**src/rtl/fetch_hazard_ctrl_if.sv**
```systemverilog
// Hazard-source inputs and fetch/IF-ID control outputs of the fetch sequencer.
interface fetch_hazard_ctrl_if;
  logic        load_use_d;
  logic        jump_d;
  logic        redirect_e;
  logic        pc_en;
  logic [1:0]  pc_sel;
  logic        ifid_en;
  logic        ifid_flush;
  logic        idex_flush;
  logic [1:0]  state_o;
  logic        timeout_err;
  logic [15:0] stall_cnt;
  logic [15:0] flush_cnt;

  modport master (
    output load_use_d, jump_d, redirect_e,
    input  pc_en, pc_sel, ifid_en, ifid_flush, idex_flush,
    input  state_o, timeout_err, stall_cnt, flush_cnt
  );

  modport slave (
    input  load_use_d, jump_d, redirect_e,
    output pc_en, pc_sel, ifid_en, ifid_flush, idex_flush,
    output state_o, timeout_err, stall_cnt, flush_cnt
  );
endinterface

```
**src/rtl/fetch_hazard_ctrl.sv**
```systemverilog
// Fetch-stage / IF-ID sequencer: load-use stall, jump hold and execute redirect via one FSM.
// Optional FETCH_PERF_CNT_EN adds saturating stall/flush performance counters.
module fetch_hazard_ctrl #(
  parameter int FLUSH_CYCLES = 2,
  parameter int LOAD_STALL   = 1,
  parameter int RES_TIMEOUT  = 3
) (
  input logic             clk,
  input logic             rst,
  fetch_hazard_ctrl_if.slave hz
);

  if (FLUSH_CYCLES < 1 || FLUSH_CYCLES > 7) begin : gBadFlush
    $error("FLUSH_CYCLES out of range 1..7");
  end
  if (LOAD_STALL < 1 || LOAD_STALL > 7) begin : gBadStall
    $error("LOAD_STALL out of range 1..7");
  end
  if (RES_TIMEOUT < 1 || RES_TIMEOUT > 15) begin : gBadTimeout
    $error("RES_TIMEOUT out of range 1..15");
  end

  typedef enum logic [1:0] {
    RUN      = 2'd0,
    STALL    = 2'd1,
    WAIT_RES = 2'd2,
    FLUSH    = 2'd3
  } state_t;

  state_t      state, stateNext;
  logic [3:0]  cnt, cntNext, cntDec;
  logic        timeoutErr, timeoutSet;
  logic        pcEn, ifidEn, ifidFlush, idexFlush;
  logic [1:0]  pcSel;

  assign cntDec = (cnt == 4'd0) ? 4'd0 : cnt - 4'd1;

  always_ff @(posedge clk or negedge rst) begin
    if (!rst) begin
      state      <= RUN;
      cnt        <= 4'd0;
      timeoutErr <= 1'b0;
    end else begin
      state <= stateNext;
      cnt   <= cntNext;
      if (timeoutSet) timeoutErr <= 1'b1;
    end
  end

  // STALL and FLUSH count the detection cycle as the first frozen/bubble cycle,
  // so they leave when the decremented count reaches zero.
  always_comb begin
    stateNext  = state;
    cntNext    = cnt;
    timeoutSet = 1'b0;
    pcEn       = 1'b1;
    pcSel      = 2'b00;
    ifidEn     = 1'b1;
    ifidFlush  = 1'b0;
    idexFlush  = 1'b0;
    if (hz.redirect_e) begin
      pcSel     = 2'b01;
      ifidEn    = 1'b0;
      ifidFlush = 1'b1;
      idexFlush = 1'b1;
      if (FLUSH_CYCLES > 1) begin
        stateNext = FLUSH;
        cntNext   = 4'(FLUSH_CYCLES - 1);
      end else begin
        stateNext = RUN;
        cntNext   = 4'd0;
      end
    end else begin
      case (state)
        RUN: begin
          if (hz.jump_d) begin
            pcEn      = 1'b0;
            ifidEn    = 1'b0;
            ifidFlush = 1'b1;
            stateNext = WAIT_RES;
            cntNext   = 4'(RES_TIMEOUT - 1);
          end else if (hz.load_use_d) begin
            pcEn      = 1'b0;
            ifidEn    = 1'b0;
            idexFlush = 1'b1;
            if (LOAD_STALL > 1) begin
              stateNext = STALL;
              cntNext   = 4'(LOAD_STALL - 1);
            end
          end
        end
        STALL: begin
          pcEn      = 1'b0;
          ifidEn    = 1'b0;
          idexFlush = 1'b1;
          cntNext   = cntDec;
          if (cnt <= 4'd1) stateNext = RUN;
        end
        WAIT_RES: begin
          pcEn      = 1'b0;
          ifidEn    = 1'b0;
          ifidFlush = 1'b1;
          if (cnt == 4'd0) begin
            stateNext  = RUN;
            timeoutSet = 1'b1;
          end else begin
            cntNext = cntDec;
          end
        end
        FLUSH: begin
          ifidEn    = 1'b0;
          ifidFlush = 1'b1;
          cntNext   = cntDec;
          if (cnt <= 4'd1) stateNext = RUN;
        end
        default: stateNext = RUN;
      endcase
    end
  end

  // Reset holds the front end frozen and bubbled regardless of state.
  assign hz.pc_en       = rst & pcEn;
  assign hz.pc_sel      = rst ? pcSel : 2'b00;
  assign hz.ifid_en     = rst & ifidEn;
  assign hz.ifid_flush  = ~rst | ifidFlush;
  assign hz.idex_flush  = ~rst | idexFlush;
  assign hz.state_o     = state;
  assign hz.timeout_err = timeoutErr;

`ifdef FETCH_PERF_CNT_EN
  logic [15:0] stallCnt, flushCnt;

  always_ff @(posedge clk or negedge rst) begin
    if (!rst) begin
      stallCnt <= 16'h0000;
      flushCnt <= 16'h0000;
    end else begin
      if (!pcEn && stallCnt != 16'hFFFF) stallCnt <= stallCnt + 16'd1;
      if (ifidFlush && flushCnt != 16'hFFFF) flushCnt <= flushCnt + 16'd1;
    end
  end

  assign hz.stall_cnt = stallCnt;
  assign hz.flush_cnt = flushCnt;
`else
  assign hz.stall_cnt = 16'h0000;
  assign hz.flush_cnt = 16'h0000;
`endif

endmodule

```
**src/flat_wrapper.sv**
```systemverilog
// flat-port wrapper written by rule: the top's interface ports become plain ports
module fetch_hazard_ctrl_flat 
#(
  parameter int FLUSH_CYCLES = 2,
  parameter int LOAD_STALL   = 1,
  parameter int RES_TIMEOUT  = 3
)
  (clk, rst, hz_load_use_d, hz_jump_d, hz_redirect_e, hz_pc_en, hz_pc_sel, hz_ifid_en, hz_ifid_flush, hz_idex_flush, hz_state_o, hz_timeout_err, hz_stall_cnt, hz_flush_cnt);
  fetch_hazard_ctrl_if hz_i ();
  input logic clk;
  input logic rst;
  input wire logic [$bits(hz_i.load_use_d)-1:0] hz_load_use_d;
  input wire logic [$bits(hz_i.jump_d)-1:0] hz_jump_d;
  input wire logic [$bits(hz_i.redirect_e)-1:0] hz_redirect_e;
  output wire logic [$bits(hz_i.pc_en)-1:0] hz_pc_en;
  output wire logic [$bits(hz_i.pc_sel)-1:0] hz_pc_sel;
  output wire logic [$bits(hz_i.ifid_en)-1:0] hz_ifid_en;
  output wire logic [$bits(hz_i.ifid_flush)-1:0] hz_ifid_flush;
  output wire logic [$bits(hz_i.idex_flush)-1:0] hz_idex_flush;
  output wire logic [$bits(hz_i.state_o)-1:0] hz_state_o;
  output wire logic [$bits(hz_i.timeout_err)-1:0] hz_timeout_err;
  output wire logic [$bits(hz_i.stall_cnt)-1:0] hz_stall_cnt;
  output wire logic [$bits(hz_i.flush_cnt)-1:0] hz_flush_cnt;
  assign hz_i.load_use_d = hz_load_use_d;
  assign hz_i.jump_d = hz_jump_d;
  assign hz_i.redirect_e = hz_redirect_e;
  assign hz_pc_en = hz_i.pc_en;
  assign hz_pc_sel = hz_i.pc_sel;
  assign hz_ifid_en = hz_i.ifid_en;
  assign hz_ifid_flush = hz_i.ifid_flush;
  assign hz_idex_flush = hz_i.idex_flush;
  assign hz_state_o = hz_i.state_o;
  assign hz_timeout_err = hz_i.timeout_err;
  assign hz_stall_cnt = hz_i.stall_cnt;
  assign hz_flush_cnt = hz_i.flush_cnt;
  fetch_hazard_ctrl #(.FLUSH_CYCLES(FLUSH_CYCLES), .LOAD_STALL(LOAD_STALL), .RES_TIMEOUT(RES_TIMEOUT)) u_core (.clk(clk), .rst(rst), .hz(hz_i));
endmodule
```
**config.mk**
```make
export PLATFORM = ihp-sg13g2
export DESIGN_NAME = fetch_hazard_ctrl_flat
export DESIGN_NICKNAME = d
export VERILOG_FILES = /design/src/rtl/fetch_hazard_ctrl_if.sv /design/src/rtl/fetch_hazard_ctrl.sv /design/src/flat_wrapper.sv
export SDC_FILE = /design/constraint.sdc
export NUM_CORES = 1
export LEC_CHECK = 0
export ABC_AREA = 0
export BUFFER_PORTS_ARGS = -buffer_cell sg13g2_buf_2
export CAP_MARGIN = 20
export CORE_AREA = 17 17 80 83
export DETAILED_ROUTE_END_ITERATION = 10
export DIE_AREA = 0 0 97 100
export GPL_TIMING_DRIVEN = 0
export PLACE_DENSITY_LB_ADDON = 0.3
export SYNTH_ARGS = -nofsm -noshare
export SYNTH_HDL_FRONTEND = slang
export SYNTH_SLANG_ARGS = --single-unit
```
**constraint.sdc**
```tcl
create_clock -name clk -period 2.4 [get_ports clk]
set_input_delay 0.48 -clock clk [delete_from_list [all_inputs] [get_ports clk]]
set_output_delay 0.48 -clock clk [all_outputs]
set_load 0.02 [all_outputs]
```
==> impl_metrics.toml <==
[route]
via_count = 580
wl_metal3_microns = 1211
drt-initial-drc-count = 27
totalWireLength_microns = 2441
routed_via_density = 4.173
wl_metal2_microns = 1225
drcViolationCount = 0
antenna_left = 0
drtPass1Iterations = 4
wl_per_cell_microns = 17.56
wl_metal4_microns = 5

[finish]
design_area_sq_um = 1415
synthToLayoutAreaGrowth_pct = 39.78
fin_util = 0.3750
drive_gt1_frac = 0.1295
fin_cells = 139
n_antenna_cell = 0
layout.nets = 145

[placement]
numPortBuffers = 12
placed_cell_area_sq_um = 1383
dp.cells = 135
gp_congestion = 0.5519
hpwl_microns = 2134

[sta]
report.final.slew_viol_count = 0
clock.fmax_ghz = 0.5936
tightest_slew_ns = 0.1927
whs_ns = 0.2885
skew_ns = 0.002557
fin_crit_ns = 1.685
tns_ns = 0
fin_crit_sh = 0.7019
hold_viol_final = 0
drv_fanout = 0
rsz0062_at_grt = "false"
setup_viol = 0
slew_headroom = 0.9232

[yosys]
yosys_warnings = 1
synth_seq_cells = 7
synthCells = 87
synthesis.area_sq_um = 1012
synthFlopType = "dfrbpq_1"
ys_seq_area_frac = 0.3387
ys_types = 20
avgSynthCellArea_sq_um = 11.64

[floorplan]
die-area_sq_um = 9700
die_h_microns = 100
core-area_sq_um = 3774
die_w_microns = 97
taps = 0
fp-row-count = 16
start_util = 0.2683
io_pins = 46

[worst_setup_path]
cpMostUsedCell = "buf_2"
r2r-end = "u_core.cnt[1]"
worst_setup_path_start_kind = "input pin"
worstPathArrival_ns = 1.20
path_depth = 6
crit_required_ns = 1.92
slowest_delay_ns = 0.19
critPathTopFamily = "buffers and inverters"
reg2reg_slack_ns = 1.41
worstSetupPathType = "input pin to primary output"
endpoint_kind = "primary output"
critical_path_buf_inv_count = 3
crit_chain = "buf_2 -> buf_1 -> nor2b_1 -> o21ai_1 -> or2_1 -> buf_2"
reg2regPathDepth = 5
worstReg2RegStart = "u_core.hz.state_o[1]"
crit_slowest_cell = "buf_1"
worstPathMaxFanout = 8

[flow_run]
cap_violations = 0

[cts]
h-tree-depth = 1
cts_setup_buffers = 0
cts_made_buffers = 3
clock_sinks = 7
cts_tree = "done"
worstSkewPairLatency_ns = 0.15
cts-resized-gates = 0
cts.path.max_buffers = 2
clkSlewWorstSetupHoldPaths_ns = 0.04
cts_root_buffer = "buf_2"
postCtsHoldBufs = 0

[global_route]
antenna_found_initial = 0
gr-usage-all-layers = 0.03800
grt_pass1_wl_microns = 3830
grt_max_degree = 9
grt_pass1_vias = 604
overflow = 0

[power]
share_comb_of_total_power = 0.269
p_int_mw = 0.2155
powerDensity_nw_per_um2 = 211.2
seqPwrFrac = 0.556
vdd_drop_max_mv = 1.513
p_sw_frac = 0.2786
leakage_nw = 150.8
power.share.clock = 0.175
power_switching_mw = 0.08327

[hold_path]
hold_depth = 1
min_from = "u_core.hz.timeout_err"
min_to = "u_core.hz.timeout_err"
hp-class = "register to register"

[run_status]
status = "complete, no violations"
## layout by cell type, fill, tap and decap left out, types with 2 or more instances in the layout
cell / Yosys / routed
buf_1: 33 / 37
tielo: 1 / 33
buf_2: 0 / 15
dfrbpq_1: 7 / 7
nor3_1: 5 / 5
o21ai_1: 5 / 5
nand3_1: 5 / 5
or2_1: 4 / 4
inv_1: 3 / 4
a21oi_1: 4 / 4
nor2_1: 4 / 4
and2_1: 3 / 3
nor2b_1: 3 / 3
nand2b_1: 2 / 2
nand2_1: 2 / 2
## power groups by stage
stage	Clock (mW)	Sequential, mW	Combinational [mW]
2_1_floorplan	0	0.172	0.0535
3_3_place_gp	0	0.171	0.0708
3_5_place_dp	0	0.168	0.0766
4_1_cts	0.0538	0.166	0.0767
5_1_grt	0.0608	0.167	0.0891
6_report	0.0524	0.166	0.0803
## synthesized netlist by cell type, drive strengths merged (2+ instances only)
| master | count | share of area |
|---|---|---|
| o21ai | 5 | 0.045 |
| nor2b | 3 | 0.027 |
| a21oi | 4 | 0.036 |
| buf | 33 | 0.24 |
| nand2 | 2 | 0.014 |
| and2 | 3 | 0.027 |
| inv | 4 | 0.023 |
| dfrbpq | 7 | 0.34 |
| nand3 | 5 | 0.045 |
| nand2b | 2 | 0.018 |
| or2 | 4 | 0.036 |
| nor2 | 4 | 0.029 |
| nor3 | 5 | 0.045 |
## metrics by stage
| step | total power [mW] | worst slack (ns) |
|---|---|---|
| 6_report | 0.2990 | 0.7155 |
| 2_1_floorplan | 0.2255 | 1.107 |
| 4_1_cts | 0.2968 | 0.7035 |
| 3_3_place_gp | 0.2420 | 0.8553 |
| 5_1_grt | 0.3165 | 0.6378 |
| 3_5_place_dp | 0.2447 | 0.7036 |
## layer usage
metal   GRT usage  share of wire  vias up
Metal5          0              0        -
Metal4          0         0.0020        0
Metal3    0.06191           0.50        3
Metal2    0.09483           0.50      245
Metal1          -              -      332
## flip-flops by register name, indices dropped and copies added (netlist names)
signal	count
u_core.hz.state_o	2
u_core.hz.timeout_err	1
u_core.cnt	4
## worst max path at each step
stage / start / endpoint
global route: rst / hz_ifid_flush
finish: rst / hz_ifid_flush
CTS: rst / hz_ifid_flush
detailed placement: rst / hz_ifid_flush
floorplan: hz_jump_d / hz_pc_en
global placement: rst / hz_ifid_flush
## final cells by class
cell class	instances	area [sq um]
Multi-Input combinational cell	42	399.2
Sequential cell	7	342.9
Buffer	33	239.5
Inverter	4	23.59
Clock inverter	1	5.443
Timing Repair Buffer	16	137.9
Tie cell	33	239.5
Fill cell	262	2359
Clock buffer	3	27.22
## cell families (layout without fill, tap and decap cells)
group	count (synthesis)	in the layout	synth area share
buffers and inverters	37	57	0.2599
AND/OR/NAND/NOR	30	30	0.2742
AO/OA/AOI/OAI	12	12	0.1200
flip-flops	7	7	0.3387
other	1	33	0.007169
(Power assumes the default switching activity.)
